===== config.mk =====
export PLATFORM = asap7
export DESIGN_NAME = pipe_tx_scrambler
export DESIGN_NICKNAME = d
export VERILOG_FILES = /design/src/rtl/pipe_tx_scrambler.sv
export SDC_FILE = /design/constraint.sdc
export NUM_CORES = 1
export LEC_CHECK = 0
export BUFFER_PORTS_ARGS = -buffer_cell BUFx2_ASAP7_75t_R
export CAP_MARGIN = 10
export CORE_UTILIZATION = 45
export CORNER = BC
export DETAILED_ROUTE_END_ITERATION = 6
export PLACE_DENSITY = 0.67
export SYNTH_ARGS = -nofsm -noshare
export SYNTH_HDL_FRONTEND = slang
export SYNTH_SLANG_ARGS = --single-unit

===== constraint.sdc =====
# times in ps, capacitances in fF
create_clock -name clk -period 700 [get_ports clk]
set_input_delay 140 -clock clk [delete_from_list [all_inputs] [get_ports clk]]
set_output_delay 140 -clock clk [all_outputs]
set_load 0.5 [all_outputs]

===== src/rtl/pipe_tx_scrambler.sv =====
// pipe_tx_scrambler: PCIe TX lane scrambler (Gen1/2 16-bit LFSR, Gen3+ 23-bit LFSR) with a registered valid/ready output stage.
module pipe_tx_scrambler #(
  parameter logic [15:0] GEN12_SEED = 16'hFFFF,
  parameter int BLOCK_SYMBOLS = 16
) (
  input  logic        clk,
  input  logic        reset,
  input  logic        turnOff,
  input  logic [2:0]  GEN,
  input  logic [5:0]  PIPEWIDTH,
  input  logic [23:0] seedValue,
  input  logic        inValid,
  output logic        inReady,
  input  logic [1:0]  inSyncHeader,
  input  logic [31:0] inData,
  input  logic [3:0]  inDataK,
  output logic        scramblerDataValid,
  input  logic        scramblerReady,
  output logic [1:0]  scramblerSyncHeader,
  output logic [31:0] scramblerData,
  output logic [3:0]  scramblerDataK,
  output logic        blockStart
);
  localparam int CW = $clog2(BLOCK_SYMBOLS + 4);

  logic [CW-1:0] cnt, sum, cnt_d;
  logic [1:0]    hdr_q, hdr_eff;
  logic          skp_q, eieos_q, run;
  logic [15:0]   l12_q, l12_d;
  logic [22:0]   l3_q, l3_d;
  logic [31:0]   data_d;
  logic [7:0]    sym;
  logic [23:0]   r12;
  logic [30:0]   r3;
  logic [2:0]    n;
  logic          gen3, first, data_blk, skp_blk, eieos_blk, accept;
  logic          unused_seed_msb;

  // Eight serial shifts of the Galois LFSR; returns {keystream byte, next state}.
  function automatic logic [23:0] step12(input logic [15:0] s);
    logic [7:0] k;
    for (int b = 0; b < 8; b++) begin
      k[b] = s[15];
      s = {s[14:0], s[15]} ^ {10'b0, {3{s[15]}}, 3'b0};
    end
    return {k, s};
  endfunction

  function automatic logic [30:0] step3(input logic [22:0] s);
    logic [7:0] k;
    for (int b = 0; b < 8; b++) begin
      k[b] = s[22];
      s = {s[21:0], s[22]} ^ ({23{s[22]}} & 23'h210124);
    end
    return {k, s};
  endfunction

  assign unused_seed_msb = seedValue[23];
  assign gen3 = GEN >= 3'd3;
  assign n = PIPEWIDTH == 6'd16 ? 3'd2 : PIPEWIDTH == 6'd32 ? 3'd4 : 3'd1;
  assign first = cnt == '0;
  assign hdr_eff = first ? inSyncHeader : hdr_q;
  assign data_blk = hdr_eff == 2'b01;
  // Ordered-set type is decided by symbol 0, which is always byte0 of the block's first beat.
  assign skp_blk = first ? !data_blk && inData[7:0] == 8'hAA : skp_q;
  assign eieos_blk = first ? !data_blk && inData[7:0] == 8'h00 : eieos_q;
  assign inReady = run && (!scramblerDataValid || scramblerReady);
  assign accept = inValid && inReady;
  assign sum = cnt + CW'(n);
  assign cnt_d = sum >= CW'(BLOCK_SYMBOLS) ? sum - CW'(BLOCK_SYMBOLS) : sum;

  always_comb begin
    l12_d = l12_q;
    l3_d = l3_q;
    data_d = '0;
    sym = '0;
    r12 = '0;
    r3 = '0;
    for (int i = 0; i < 4; i++) begin
      if (i < int'(n)) begin
        sym = inData[8*i +: 8];
        r12 = step12(l12_d);
        r3 = step3(l3_d);
        if (gen3) begin
          data_d[8*i +: 8] = sym ^ (data_blk && !turnOff ? r3[30:23] : 8'h00);
          l3_d = skp_blk ? l3_d : r3[22:0];
          l3_d = eieos_blk && cnt + CW'(i) == CW'(BLOCK_SYMBOLS - 1) ? seedValue[22:0] : l3_d;
        end else begin
          data_d[8*i +: 8] = sym ^ (!inDataK[i] && !turnOff ? r12[23:16] : 8'h00);
          l12_d = inDataK[i] && sym == 8'hBC ? GEN12_SEED :
                  inDataK[i] && sym == 8'h1C ? l12_d : r12[15:0];
        end
      end
    end
  end

  always_ff @(posedge clk) begin
    if (reset) begin
      run <= 1'b0;
      scramblerDataValid <= 1'b0;
      scramblerSyncHeader <= '0;
      scramblerData <= '0;
      scramblerDataK <= '0;
      blockStart <= 1'b0;
      l12_q <= GEN12_SEED;
      l3_q <= seedValue[22:0];
      cnt <= '0;
      hdr_q <= '0;
      skp_q <= 1'b0;
      eieos_q <= 1'b0;
    end else begin
      run <= 1'b1;
      if (accept) begin
        scramblerDataValid <= 1'b1;
        scramblerData <= data_d;
        scramblerDataK <= inDataK;
        scramblerSyncHeader <= gen3 ? hdr_eff : 2'b00;
        blockStart <= gen3 && first;
        l12_q <= l12_d;
        l3_q <= l3_d;
        cnt <= gen3 ? cnt_d : '0;
        hdr_q <= hdr_eff;
        skp_q <= skp_blk;
        eieos_q <= eieos_blk;
      end else if (scramblerReady) begin
        scramblerDataValid <= 1'b0;
      end
    end
  end
endmodule


Yosys cells after proc, flatten, opt, wreduce, memory -nomap -nowiden
Index checks and enable logic that the tools add are counted.
{"block": "classes", "addsub": 5, "magnitude_cmp": 6, "eq_ne": 16, "n_mux": 61, "n_bitwise": 72, "n_reduce_logical": 34}
{"operator": "bitwise XOR 23 x 22 -> 23 bit", "n": 32}
{"operator": "bitwise XOR 16 x 6 -> 16 bit", "n": 32}
{"operator": "2-to-1 mux 23 bit", "n": 18}
{"operator": "2-to-1 mux 16 bit", "n": 16}
{"operator": "2-to-1 mux 8 bit", "n": 16}
{"operator": "bitwise XOR 8 bit", "n": 8}
{"operator": "== test 8 bit, second input constant", "n": 5}
{"operator": "== test 8 x 5 -> 1 bit, second input constant", "n": 4}
{"operator": "logical AND 1 bit", "n": 22}
{"operator": "== test 5 x 4 -> 1 bit, second input constant", "n": 4}
{"operator": "adder 5 x 2 -> 5 bit, second input constant", "n": 2}
{"operator": "2-to-1 mux 5 bit", "n": 2}
{"operator": "zero test 8 bit", "n": 1}
{"operator": "zero test 1 bit", "n": 7}
{"operator": "== test 6 x 5 -> 1 bit, second input constant", "n": 1}
{"operator": "== test 6 bit, second input constant", "n": 1}
{"operator": "< comparator 1 x 3 -> 1 bit, first input constant", "n": 2}
{"operator": "< comparator 2 x 3 -> 1 bit, first input constant", "n": 2}
{"operator": "2-to-1 mux 3 bit", "n": 2}
{"operator": "adder 5 x 1 -> 5 bit, second input constant", "n": 1}
{"operator": "adder 5 x 3 -> 5 bit", "n": 1}
{"operator": "greater-or-equal comparator 5 bit, second input constant", "n": 1}
{"operator": "zero test 5 bit", "n": 1}
{"operator": "2-to-1 mux 1 bit", "n": 5}
{"operator": "6 further kinds", "n": 8}
{"block": "word_totals", "reg_bits": 89, "input_bits": 76, "output_inout_bits": 41, "elab_cells": 206}

Depth between registers and ports, before layout
Gate-level depths: netlist (run 1).
{"block": "depth", "depth_word": 50, "mapped_depth": 26, "ltp_nobuf": 21}

Worst setup path after synthesis (run 1)
OpenSTA, ideal clock, no wires.
{"block": "synth_timing", "path_kind": "input -> register", "start": "input port inData[7]", "end": "register l3_q[17]", "setup_ps": 15.3, "arrival_time_ps": 705.1, "t_required_ps": 684.7, "path_slack_ps": -20.4, "path_stages": 23, "n_path_buf": 2, "path_cell_list": "BUFx2 > NAND2x1 > OR4x1 > OA31x2 > BUFx6f > OA21x2 > OA22x2 > XNOR2x1 > XOR2x2 > XNOR2x2 > XNOR2x2 > AOI211x1 > OR3x1 > XOR2x2 > AO222x2 > AO222x2 > XNOR2x1 > XOR2x2 > XOR2x2 > XOR2x2 > AO21x1 > OA211x2 > OA222x2"}
{"block": "synth_between", "elab_chain_cells": 45, "elab_cells_between_ends": 52, "cone_classes": "1 x eq/ne; 20 x mux; 24 x bitwise; 7 x reduce/logical"}
{"element": "start: declaration", "line_no": "15", "rtl": "input logic [31:0] inData,"}
{"element": "== test 8 bit / zero test 8 bit (equally long branches)", "line_no": "65, 66"}
{"element": "logical AND 1 bit (on tied branches)", "line_no": "65, 66"}
{"element": "2-to-1 mux 1 bit (on tied branches)", "line_no": "65, 66"}
{"element": "2-to-1 mux 23 bit / logical AND 1 bit (equally long branches)", "line_no": "86, 87"}
{"element": "2-to-1 mux 23 bit", "line_no": "87", "rtl": "l3_d = eieos_blk && cnt + CW'(i) == CW'(BLOCK_SYMBOLS - 1) ? seedValue[22:0] : l3_d;"}
{"element": "2-to-1 mux 23 bit", "line_no": "84", "rtl": "if (gen3) begin"}
{"element": "2-to-1 mux 23 bit", "line_no": "80", "rtl": "if (i < int'(n)) begin"}
{"element": "bitwise XOR 23 x 22 -> 23 bit (8 in a row)", "line_no": "53", "rtl": "s = {s[21:0], s[22]} ^ ({23{s[22]}} & 23'h210124);"}
{"element": "[... 15 more ...]"}
{"element": "2-to-1 mux 23 bit", "line_no": "80"}
{"element": "bitwise XOR 23 x 22 -> 23 bit (8 in a row)", "line_no": "53"}
{"element": "2-to-1 mux 23 bit", "line_no": "86", "rtl": "l3_d = skp_blk ? l3_d : r3[22:0];"}
{"element": "2-to-1 mux 23 bit", "line_no": "87"}
{"element": "2-to-1 mux 23 bit", "line_no": "84"}
{"element": "2-to-1 mux 23 bit (*)", "line_no": "80"}
{"element": "2-to-1 mux 23 bit (*)", "line_no": "113", "rtl": "if (accept) begin"}
{"element": "2-to-1 mux 23 bit (*)", "line_no": "98", "rtl": "if (reset) begin"}
{"element": "end signal: assignment", "line_no": "106", "rtl": "l3_q <= seedValue[22:0];"}
{"element": "end signal: assignment", "line_no": "120", "rtl": "l3_q <= l3_d;"}
{"element": "end: declaration", "line_no": "30", "rtl": "logic [22:0] l3_q, l3_d;"}
Mark *: on every way between the ends. The rest lies on a longest branch, timed or not. The select of a mux whose other input is x is not followed.
A chain may end at the register's enable or synchronous reset.

Worst setup path in the final report (run 1)
{"block": "layout_timing", "start": "register cnt[0]", "end": "register l3_q[17]"}
{"block": "layout_between", "elab_chain_cells": 48, "elab_cells_between_ends": 61, "cone_classes": "3 x add/sub; 5 x eq/ne; 21 x mux; 24 x bitwise; 8 x reduce/logical"}
{"element": "start: declaration", "line_no": "26", "rtl": "logic [CW-1:0] cnt, sum, cnt_d;"}
{"element": "start signal: assignment", "line_no": "121", "rtl": "cnt <= gen3 ? cnt_d : '0;"}
{"element": "zero test 5 bit", "line_no": "61", "rtl": "assign first = cnt == '0;"}
{"element": "2-to-1 mux 2 bit", "line_no": "62", "rtl": "assign hdr_eff = first ? inSyncHeader : hdr_q;"}
{"element": "== test 2 x 1 -> 1 bit", "line_no": "63", "rtl": "assign data_blk = hdr_eff == 2'b01;"}
{"element": "zero test 1 bit", "line_no": "65, 66"}
{"element": "logical AND 1 bit (on tied branches)", "line_no": "65, 66"}
{"element": "2-to-1 mux 1 bit (on tied branches)", "line_no": "65, 66"}
{"element": "2-to-1 mux 23 bit / logical AND 1 bit (equally long branches)", "line_no": "86, 87"}
{"element": "2-to-1 mux 23 bit", "line_no": "87"}
{"element": "[... 25 more ...]"}
{"element": "2-to-1 mux 23 bit", "line_no": "80"}
{"element": "bitwise XOR 23 x 22 -> 23 bit (8 in a row)", "line_no": "53"}
{"element": "2-to-1 mux 23 bit", "line_no": "86"}
{"element": "2-to-1 mux 23 bit", "line_no": "87"}
{"element": "2-to-1 mux 23 bit", "line_no": "84"}
{"element": "2-to-1 mux 23 bit (*)", "line_no": "80"}
{"element": "2-to-1 mux 23 bit (*)", "line_no": "113"}
{"element": "2-to-1 mux 23 bit (*)", "line_no": "98"}
Marked as above.

==> impl_metrics.ini, run 1 <==
[synth]
synth_cell_types = 43
yosys.area_share.simple = 0.186
synth.top_cell.area_share = 0.144
synth_area_um2 = 187
synth_top_flop_cell = DFFHQNx1
ys_ff_latch = 88
syn-mean-instance-area_um2 = 0.118
yosysTopAreaCell = XNOR2x2
synth_area_leaders = XNOR2x2 14%, DFFHQNx1 14%, AO21x1 8.7%, XOR2x2 5.8%, OA211x2 5.6%
syn_nets = 1661
synthAdderAreaFrac = 0.00109
synth_compound_area_frac = 0.386
async_reset_ff_frac = 0
seq_area_frac_synth = 0.137
synthXorXnorAreaFrac = 0.207
yosysWarnings = 1
synth_comb_area_leader = compound AO/OA/AOI/OAI gates
synthCells = 1584

[layout]
nFillCells = 2169
syn_to_final_growth_pct = 8.81
layout.nets = 1774
multi_input_area_um2 = 146
regArea_um2 = 25.7
fin_area_um2 = 203
antenna_cells = 0
instances_no_fill = 1852
drive_gt1_frac = 0.503

[clocking]
ctsLongestPathBuffers = 2
root_buffer = BUFx4
cts_tree = built
clock_sinks = 88
cts_setup_buffers = 0
htreeDepth = 3
clk_pin_slew_ps = 25
cts-buffers-inserted = 9
postCtsHoldBufs = 0
clkLatencyLatePin_ps = 56
cts_resized = 0

[worst_setup_path]
crit_chain = AND4x1 > INVx1 > OA31x2 > BUFx6f > OA211x2 > OA31x2 > XOR2x2 > XNOR2x2 > XOR2x2 > NOR2x1 > BUFx3 > OAI21x1 > OA211x2 > OR4x1 > OA22x2 > AND2x4 > XNOR2x1 > XOR2x2 > XOR2x2 > XOR2x2 > AO21x1 > OA211x2 > OA222x2
r2r_setup_slack_ps = 35
crit_arrival_ps = 712
timing.rr.start = cnt[0]
cp_common_cell = XOR2x2
cp_max_fo = 10
critPathLaunchType = flip-flop
cp-end-kind = flip-flop
startpoint = cnt[0]
cp-endpoint = l3_q[17]
reg2regPathDepth = 23
crit_slowest_cell = DFFHQNx1
cp.required_ps = 747
r2r-end = l3_q[17]
cpPeakStageDelay_ps = 62
critical_path_class = flip-flop to flip-flop

[grt]
grt.m2_usage = 0.317
grt_pass1_wl_um = 8610
grt_use_total = 0.139
grt.overflow.total = 0
top_usage_layer = M2
m4_usage = 0.0548
first_global_vias = 14327
use_m3 = 0.277
grt_max_degree = 50

[sta]
slew_headroom = 0.499
worst_slew_pin_slew_ps = 160
finalHoldViolCount = 0
fin_skew_ps = 6.02
fmax_ghz = 1.50
setup_viol = 0
period_minus_slack_ps = 665
maxSlewViolCount = 0
rsz0062_at_grt = false
min_period_over_period = 0.951

[placement]
dp_cells = 1836
placed_cell_area_um2 = 201
dp_hpwl_um = 4570
place.gp.congestion = 0.662
portBuffers = 115

[routing]
viasPerCell = 9.07
drt-initial-drc-count = 463
dr.pass1.iters = 6
dr_total_vias = 16796
drcViolationCount = 0
antenna_left = 0
wl_per_cell_um = 3.24
wirelength_um = 6000

[die]
die_h_um = 22.4
coreArea_um2 = 411
initial_utilization = 0.454
dieArea_um2 = 500
die_x_um = 22.4
rows = 75
io_pins = 117

[min_path]
hp-class = flip-flop to flip-flop
whs_path_depth = 2

[flow_run]
cap_violations = 0

[power]
power_density_mw_per_mm2 = 17100
vdd_drop_max_v = 0.00688
leakagePower_nw = 146

[status]
status = finished, final reports clean
[worst min path at each step]
stage / start / to
2_1_floorplan: l12_q[7] / l12_q[7]
3_3_place_gp: scramblerData[30] / scramblerData[30]
3_5_place_dp: scramblerData[18] / scramblerData[18]
4_1_cts: scramblerData[14] / scramblerData[14]
5_1_grt: scramblerData[18] / scramblerData[18]
6_report: scramblerData[14] / scramblerData[14]
[critical path, delay by kind of cell (launching register included)]
kind                      cells  cell delay (ps)
DFF                           1               62
AOI/OAI and AO/OA             9              196
xor gates and xnor gates      7              196
buffers and inverters         3               60
and+or+nand+nor               4              127
[cell type report]
class                   instances  share of cell area
inverters                     120              0.0258
well taps                     150              0.0215
flip-flops and latches         88               0.126
multi-input cells            1243               0.718
clock inverters                 6             0.00488
repair buffers                235              0.0967
clock buffers                  10             0.00667
[report_power, final]
| group | leakage, nW | switching, mW | internal [mW] |
|---|---|---|---|
| clock | 1.81 | 0.0897 | 0.0597 |
| combinational | 131 | 1.24 | 1.85 |
| sequential | 13.5 | 0.0202 | 0.212 |
| total | 146 | 1.35 | 2.12 |
[stage by stage]
| stage | worst slack, ps | total power, mW | utilization | hold slack [ps] | TNS (ps) |
|---|---|---|---|---|---|
| after detailed placement | -14.6 | 3.28 | 0.488 | 43.2 | -114 |
| after global routing | 27.4 | 3.55 | 0.494 | 45.3 | 0 |
| after floorplan | -8.35 | 2.66 | - | 40.0 | -8.35 |
| after global placement | -11.5 | 3.27 | 0.488 | 43.1 | -81.0 |
| final | 34.6 | 3.48 | 0.494 | 43.5 | 0 |
| after CTS | 46.3 | 3.44 | 0.494 | 43.7 | 0 |
[synth_stat cells (4+ instances only)]
cell	instances
AO21x1	185
XNOR2x2	168
BUFx2	124
INVx1	120
OA211x2	89
DFFHQNx1	88
AND2x2	81
NAND2x1	78
OA21x2	76
XOR2x2	67
OR2x2	58
AO22x1	52
NOR2x1	49
OR3x1	49
AO32x1	46
AND3x1	30
AOI21x1	29
AO221x1	21
AOI22x1	21
OA22x2	19
OAI21x1	17
OR4x1	13
OA31x2	12
AND4x1	11
OAI22x1	10
OA222x2	8
OA33x2	8
AO222x2	6
BUFx3	6
XNOR2x1	6
AOI211x1	5
OR5x1	5
AO31x2	4
AOI221x1	4
[kinds of logic after synthesis]
kind of cell	count (synthesis)
flops	88
fa+ha+maj	1
simple gates	385
buf+inv	253
compound gates	616
xor+xnor	241
[cells in the final DEF, fill, tap and decap left out, types with 49 or more instances in the layout]
cell type  instances
AND2x2            81
AO21x1           184
AO22x1            52
BUFx2            115
BUFx3            107
DFFHQNx1          88
INVx1            120
NAND2x1           77
NOR2x1            49
OA211x2           89
OA21x2            76
OR2x2             58
XNOR2x2          168
XOR2x2            67
[sequential cells by signal, summed over array words and instances (netlist names)]
name / flops
blockStart: 1
skp_q: 1
hdr_q: 2
scramblerDataValid: 1
l12_q: 16
scramblerData: 32
scramblerDataK: 4
eieos_q: 1
l3_q: 23
scramblerSyncHeader: 2
run: 1
cnt: 4
[layer usage]
layer / wire length (um) / share of wire / up-vias
M1: - / - / 5915
M2: 2090 / 0.35 / 9095
M3: 2800 / 0.47 / 1593
M4: 901 / 0.15 / 187
M5: 194 / 0.032 / 6
M6: 10 / 0.0017 / 0
M7: 0 / 0 / -
No activity file was read; power rests on OpenSTA's default activity.
==> run 2, diff against run 1 <==
--- a/config.mk
+++ b/config.mk
@@ -12,2 +12,3 @@
 export DETAILED_ROUTE_END_ITERATION = 6
+export GPL_ROUTABILITY_DRIVEN = 0
 export PLACE_DENSITY = 0.67
==> constraint.sdc (replaced) <==
# times in ps, capacitances in fF
create_clock -name clk -period 700 [get_ports clk]
set_input_delay 70 -clock clk [delete_from_list [all_inputs] [get_ports clk]]
set_output_delay 70 -clock clk [all_outputs]
set_load 1 [all_outputs]
==> impl_metrics.ini, run 2 (synthesized netlist as in run 1, its figures left out) <==
[status]
status = finished, final reports clean

[routing]
wl_m2_um = 2150
wirelength_um = 5990
dr.pass1.iters = 4
antenna_left = 0
viasPerCell = 9.25
wl_per_cell_um = 3.36
drcViolationCount = 0
dr_total_vias = 16498
wl_m4_um = 968
wl_m3_um = 2700
drt-initial-drc-count = 498

[sta]
rsz0062_at_grt = false
slew_headroom = 0.510
min_period_over_period = 0.970
worst_slew_pin_slew_ps = 157
setup_viol = 0
tns_ps = 0
maxSlewViolCount = 0
fmax_ghz = 1.47
finalHoldViolCount = 0
period_minus_slack_ps = 679
fin_skew_ps = 4.03
hold-worst-slack_ps = 37.2

[layout]
layout.nets = 1706
instances_no_fill = 1784
final_common_cell = AO21x1
fin_util = 0.477
layout_common_cells = 184 x AO21x1, 168 x XNOR2x2, 120 x INVx1, 115 x BUFx2, 89 x OA211x2
syn_to_final_growth_pct = 5.15
reg.largest.list = scramblerData (32), l3_q (23), l12_q (16)
nFillCells = 2170
antenna_cells = 0
largest_reg_flops = 32
top_register = scramblerData
drive_gt1_frac = 0.481

[die]
dieArea_um2 = 500
die_h_um = 22.4
initial_utilization = 0.454
rows = 75
io_pins = 117
coreArea_um2 = 411
die_x_um = 22.4

[clocking]
clkLatencyLatePin_ps = 54
ctsLongestPathBuffers = 2
clk_pin_slew_ps = 24
cts_tree = built
postCtsHoldBufs = 0
cts_resized = 0
cts-buffers-inserted = 9
clock_sinks = 88
htreeDepth = 3
cts_setup_buffers = 0
root_buffer = BUFx4

[worst_setup_path]
r2r_setup_slack_ps = 21
reg2regPathDepth = 21
cp-end-kind = flip-flop
r2r-end = l3_q[17]
crit_arrival_ps = 725
critical_path_class = flip-flop to flip-flop
timing.rr.start = l3_q[19]
critPathLaunchType = flip-flop
cp.required_ps = 747
cp_max_fo = 6

[grt]
grt_pass1_wl_um = 8580
grt_use_total = 0.140
first_global_vias = 13988
grt_max_degree = 52
grt.overflow.total = 0

[min_path]
hold_path_end = l3_q[19]
hold_path_startpoint = seedValue[19]
hp-class = input port to flip-flop
whs_path_depth = 2

[placement]
dp_hpwl_um = 4520
dp_cells = 1768
portBuffers = 115

[power]
power_density_mw_per_mm2 = 16100
total_power_mw = 3.16
vdd_drop_max_v = 0.00659
leakagePower_nw = 140

[flow_run]
cap_violations = 0
-- run 2: cell types whose count changed in the layout (fill, tap and decap cells not counted), sizes merged --
| cell | delta |
|---|---|
| BUF | -66 |
| INV | -2 |
-- run 2: metal layers --
layer,vias to the layer above,global-route usage,share of wire
M7,-,0,0
M6,0,0,0
M5,2,0.0310,0.029
M4,145,0.0565,0.16
M3,1527,0.261,0.45
M2,9046,0.334,0.36
M1,5778,-,-
-- run 2: report_power, final --
group | switching (mW) | internal, mW
combinational | 1.18 | 1.60
clock | 0.0800 | 0.0608
sequential | 0.0196 | 0.212
total | 1.28 | 1.88
-- run 2: worst max-delay path by stage --
| stage | end | depth (start not counted) | slack, ps | from |
|---|---|---|---|---|
| after global routing | l3_q[17] | 23 | 9 | cnt[0] |
| after floorplan | l3_q[17] | 23 | 50 | inData[7] |
| final | l3_q[17] | 21 | 21 | l3_q[19] |
| after global placement | l3_q[17] | 22 | 17 | inData[2] |
| after detailed placement | l3_q[17] | 22 | 17 | inData[6] |
| after CTS | l3_q[17] | 21 | 30 | l3_q[19] |
-- run 2: layout make-up --
class                      count  area [um2]  area share
timing repair buffer         167        13.0      0.0665
tap                          150        4.37      0.0223
clock buffer                  12        1.59     0.00810
multi-input combinational   1243         146       0.743
inverter                     120        5.25      0.0267
clock inverter                 4       0.583     0.00297
sequential                    88        25.7       0.131
-- run 2: critical path: stages (launching register included) --
cell	delay (ps)
DFFHQNx1	57
XNOR2x1	32
XNOR2x2	38
XOR2x2	37
XNOR2x2	31
OA211x2	25
XNOR2x1	18
XOR2x2	37
XNOR2x2	37
XNOR2x2	25
AOI211x1	25
OR3x1	33
XOR2x2	22
AO222x2	28
AO222x2	35
XNOR2x1	21
XOR2x2	33
XOR2x2	38
XOR2x2	30
AO21x1	13
OA211x2	19
OA222x2	25
-- run 2: metrics by stage --
| stage | area (um2) | worst slack (ps) |
|---|---|---|
| after floorplan | 187 | 49.6 |
| after global placement | 194 | 16.5 |
| after detailed placement | 194 | 17.1 |
| after CTS | 196 | 30.4 |
| after global routing | 196 | 9.33 |
| final | 196 | 21.1 |
==> run 3, diff against run 2 <==
Settings changed: REMOVE_ABC_BUFFERS set to 1, SETUP_SLACK_MARGIN set to 5.0.
==> impl_metrics.ini, run 3 (synthesized netlist as in run 1, its figures left out) <==
[clocking]
cts_tree = built
root_buffer = BUFx4
cts_resized = 0
cts_setup_buffers = 0
htreeDepth = 3
ctsLongestPathBuffers = 2
clk_pin_slew_ps = 24
clock_sinks = 88
clkLatencyLatePin_ps = 55
cts-buffers-inserted = 9
postCtsHoldBufs = 0

[grt]
grt.overflow.total = 0
grt_max_degree = 50
first_global_vias = 14235
grt_pass1_wl_um = 8540
grt_use_total = 0.138

[routing]
viasPerCell = 9.23
wirelength_um = 5980
wl_m3_um = 2880
wl_per_cell_um = 3.34
drcViolationCount = 0
antenna_left = 0
wl_m4_um = 888
drt-initial-drc-count = 398
dr.pass1.iters = 4
dr_total_vias = 16521
wl_m2_um = 2020

[sta]
period_minus_slack_ps = 677
maxSlewViolCount = 0
finalHoldViolCount = 0
hold-worst-slack_ps = 36.7
fin_skew_ps = 5.08
slew_headroom = 0.488
min_period_over_period = 0.967
worst_slew_pin_slew_ps = 164
fmax_ghz = 1.48
rsz0062_at_grt = false
setup_viol = 0

[die]
dieArea_um2 = 500
die_h_um = 22.4
die_x_um = 22.4
io_pins = 117
rows = 75
coreArea_um2 = 411
initial_utilization = 0.454

[power]
power_density_mw_per_mm2 = 16200
leakagePower_nw = 141
vdd_drop_max_v = 0.00645

[layout]
layout.nets = 1712
largest_reg_flops = 32
antenna_cells = 0
reg.largest.list = scramblerData (32), l3_q (23), l12_q (16)
layout_common_cells = 184 x AO21x1, 168 x XNOR2x2, 120 x INVx1, 116 x BUFx2, 89 x OA211x2
syn_to_final_growth_pct = 5.52
final_common_cell = AO21x1
drive_gt1_frac = 0.483
fin_area_um2 = 197
fin_util = 0.479
top_register = scramblerData
nFillCells = 2117
instances_no_fill = 1790

[worst_setup_path]
crit_chain = XNOR2x2 > XNOR2x2 > XNOR2x2 > XOR2x2 > AO22x1 > AOI22x1 > XOR2x2 > XNOR2x2 > XNOR2x2 > AOI211x1 > OR3x1 > XOR2x2 > AO222x2 > AO222x2 > XNOR2x1 > XOR2x2 > XOR2x2 > XOR2x2 > AO21x1 > OA211x2 > OA222x2
critPathLaunchType = flip-flop
cp_common_cell = XOR2x2
critical_path_class = flip-flop to flip-flop
cp-end-kind = flip-flop
crit_arrival_ps = 724
cp_max_fo = 6
crit_slowest_cell = DFFHQNx1
r2r_setup_slack_ps = 23
timing.rr.start = l3_q[20]
r2r-end = l3_q[17]
cp.required_ps = 747
reg2regPathDepth = 21
cpPeakStageDelay_ps = 55

[placement]
portBuffers = 115
placed_cell_area_um2 = 195
dp_cells = 1774
dp_hpwl_um = 4470

[min_path]
whs_path_depth = 2
hold_path_end = l3_q[5]
hp-class = input port to flip-flop
hold_path_startpoint = seedValue[5]

[flow_run]
cap_violations = 0

[status]
status = finished, final reports clean
run 3: changes by cell type in the layout (fill, tap and decap cells not counted), sizes merged:
cell / delta
BUF: +7
CKINVDC: -1
run 3: final cells by class:
type / count / area [um2] / share of cell area
clock buffer: 13 / 2.10 / 0.0107
clock inverter: 3 / 0.306 / 0.00155
inverter: 120 / 5.25 / 0.0266
multi-input combinational: 1243 / 146 / 0.740
sequential: 88 / 25.7 / 0.130
tap: 150 / 4.37 / 0.0222
timing repair buffer: 173 / 13.5 / 0.0686
run 3: how the worst max path moves through the flow:
stage                     slack, ps  cells after the start       end  startpoint
after floorplan                 -60                     21  l3_q[17]      cnt[0]
after CTS                        33                     21  l3_q[17]    l3_q[19]
after detailed placement         12                     22  l3_q[17]   inData[4]
after global placement           15                     22  l3_q[17]   inData[4]
final                            23                     21  l3_q[17]    l3_q[20]
after global routing             18                     21  l3_q[17]    l3_q[19]
run 3: worst max-delay path, delay by kind of cell (launching register included):
family	cells	cell delay [ps]
compound gates	8	177
xor+xnor	12	386
flops	1	55
simple gates	1	37
run 3: metal layers:
layer,global-route usage,share of wire
M2,0.310,0.34
M6,0,0
M7,0,0
M3,0.280,0.48
M5,0.0299,0.033
M4,0.0526,0.15
run 3: power by group:
group	switching, mW	leakage [nW]	internal, mW
Clock	0.0815	2.11	0.0836
Sequential	0.0192	13.5	0.212
Combinational	1.18	125	1.62
Total	1.28	141	1.91
run 3: metrics by stage:
stage | setup slack, ps | TNS, ps | total power [mW]
2_1_floorplan | -59.8 | -626 | 2.63
3_3_place_gp | 15.1 | 0 | 2.98
3_5_place_dp | 11.9 | 0 | 3.00
4_1_cts | 33.1 | 0 | 3.16
5_1_grt | 17.8 | 0 | 3.27
6_report | 23.0 | 0 | 3.19
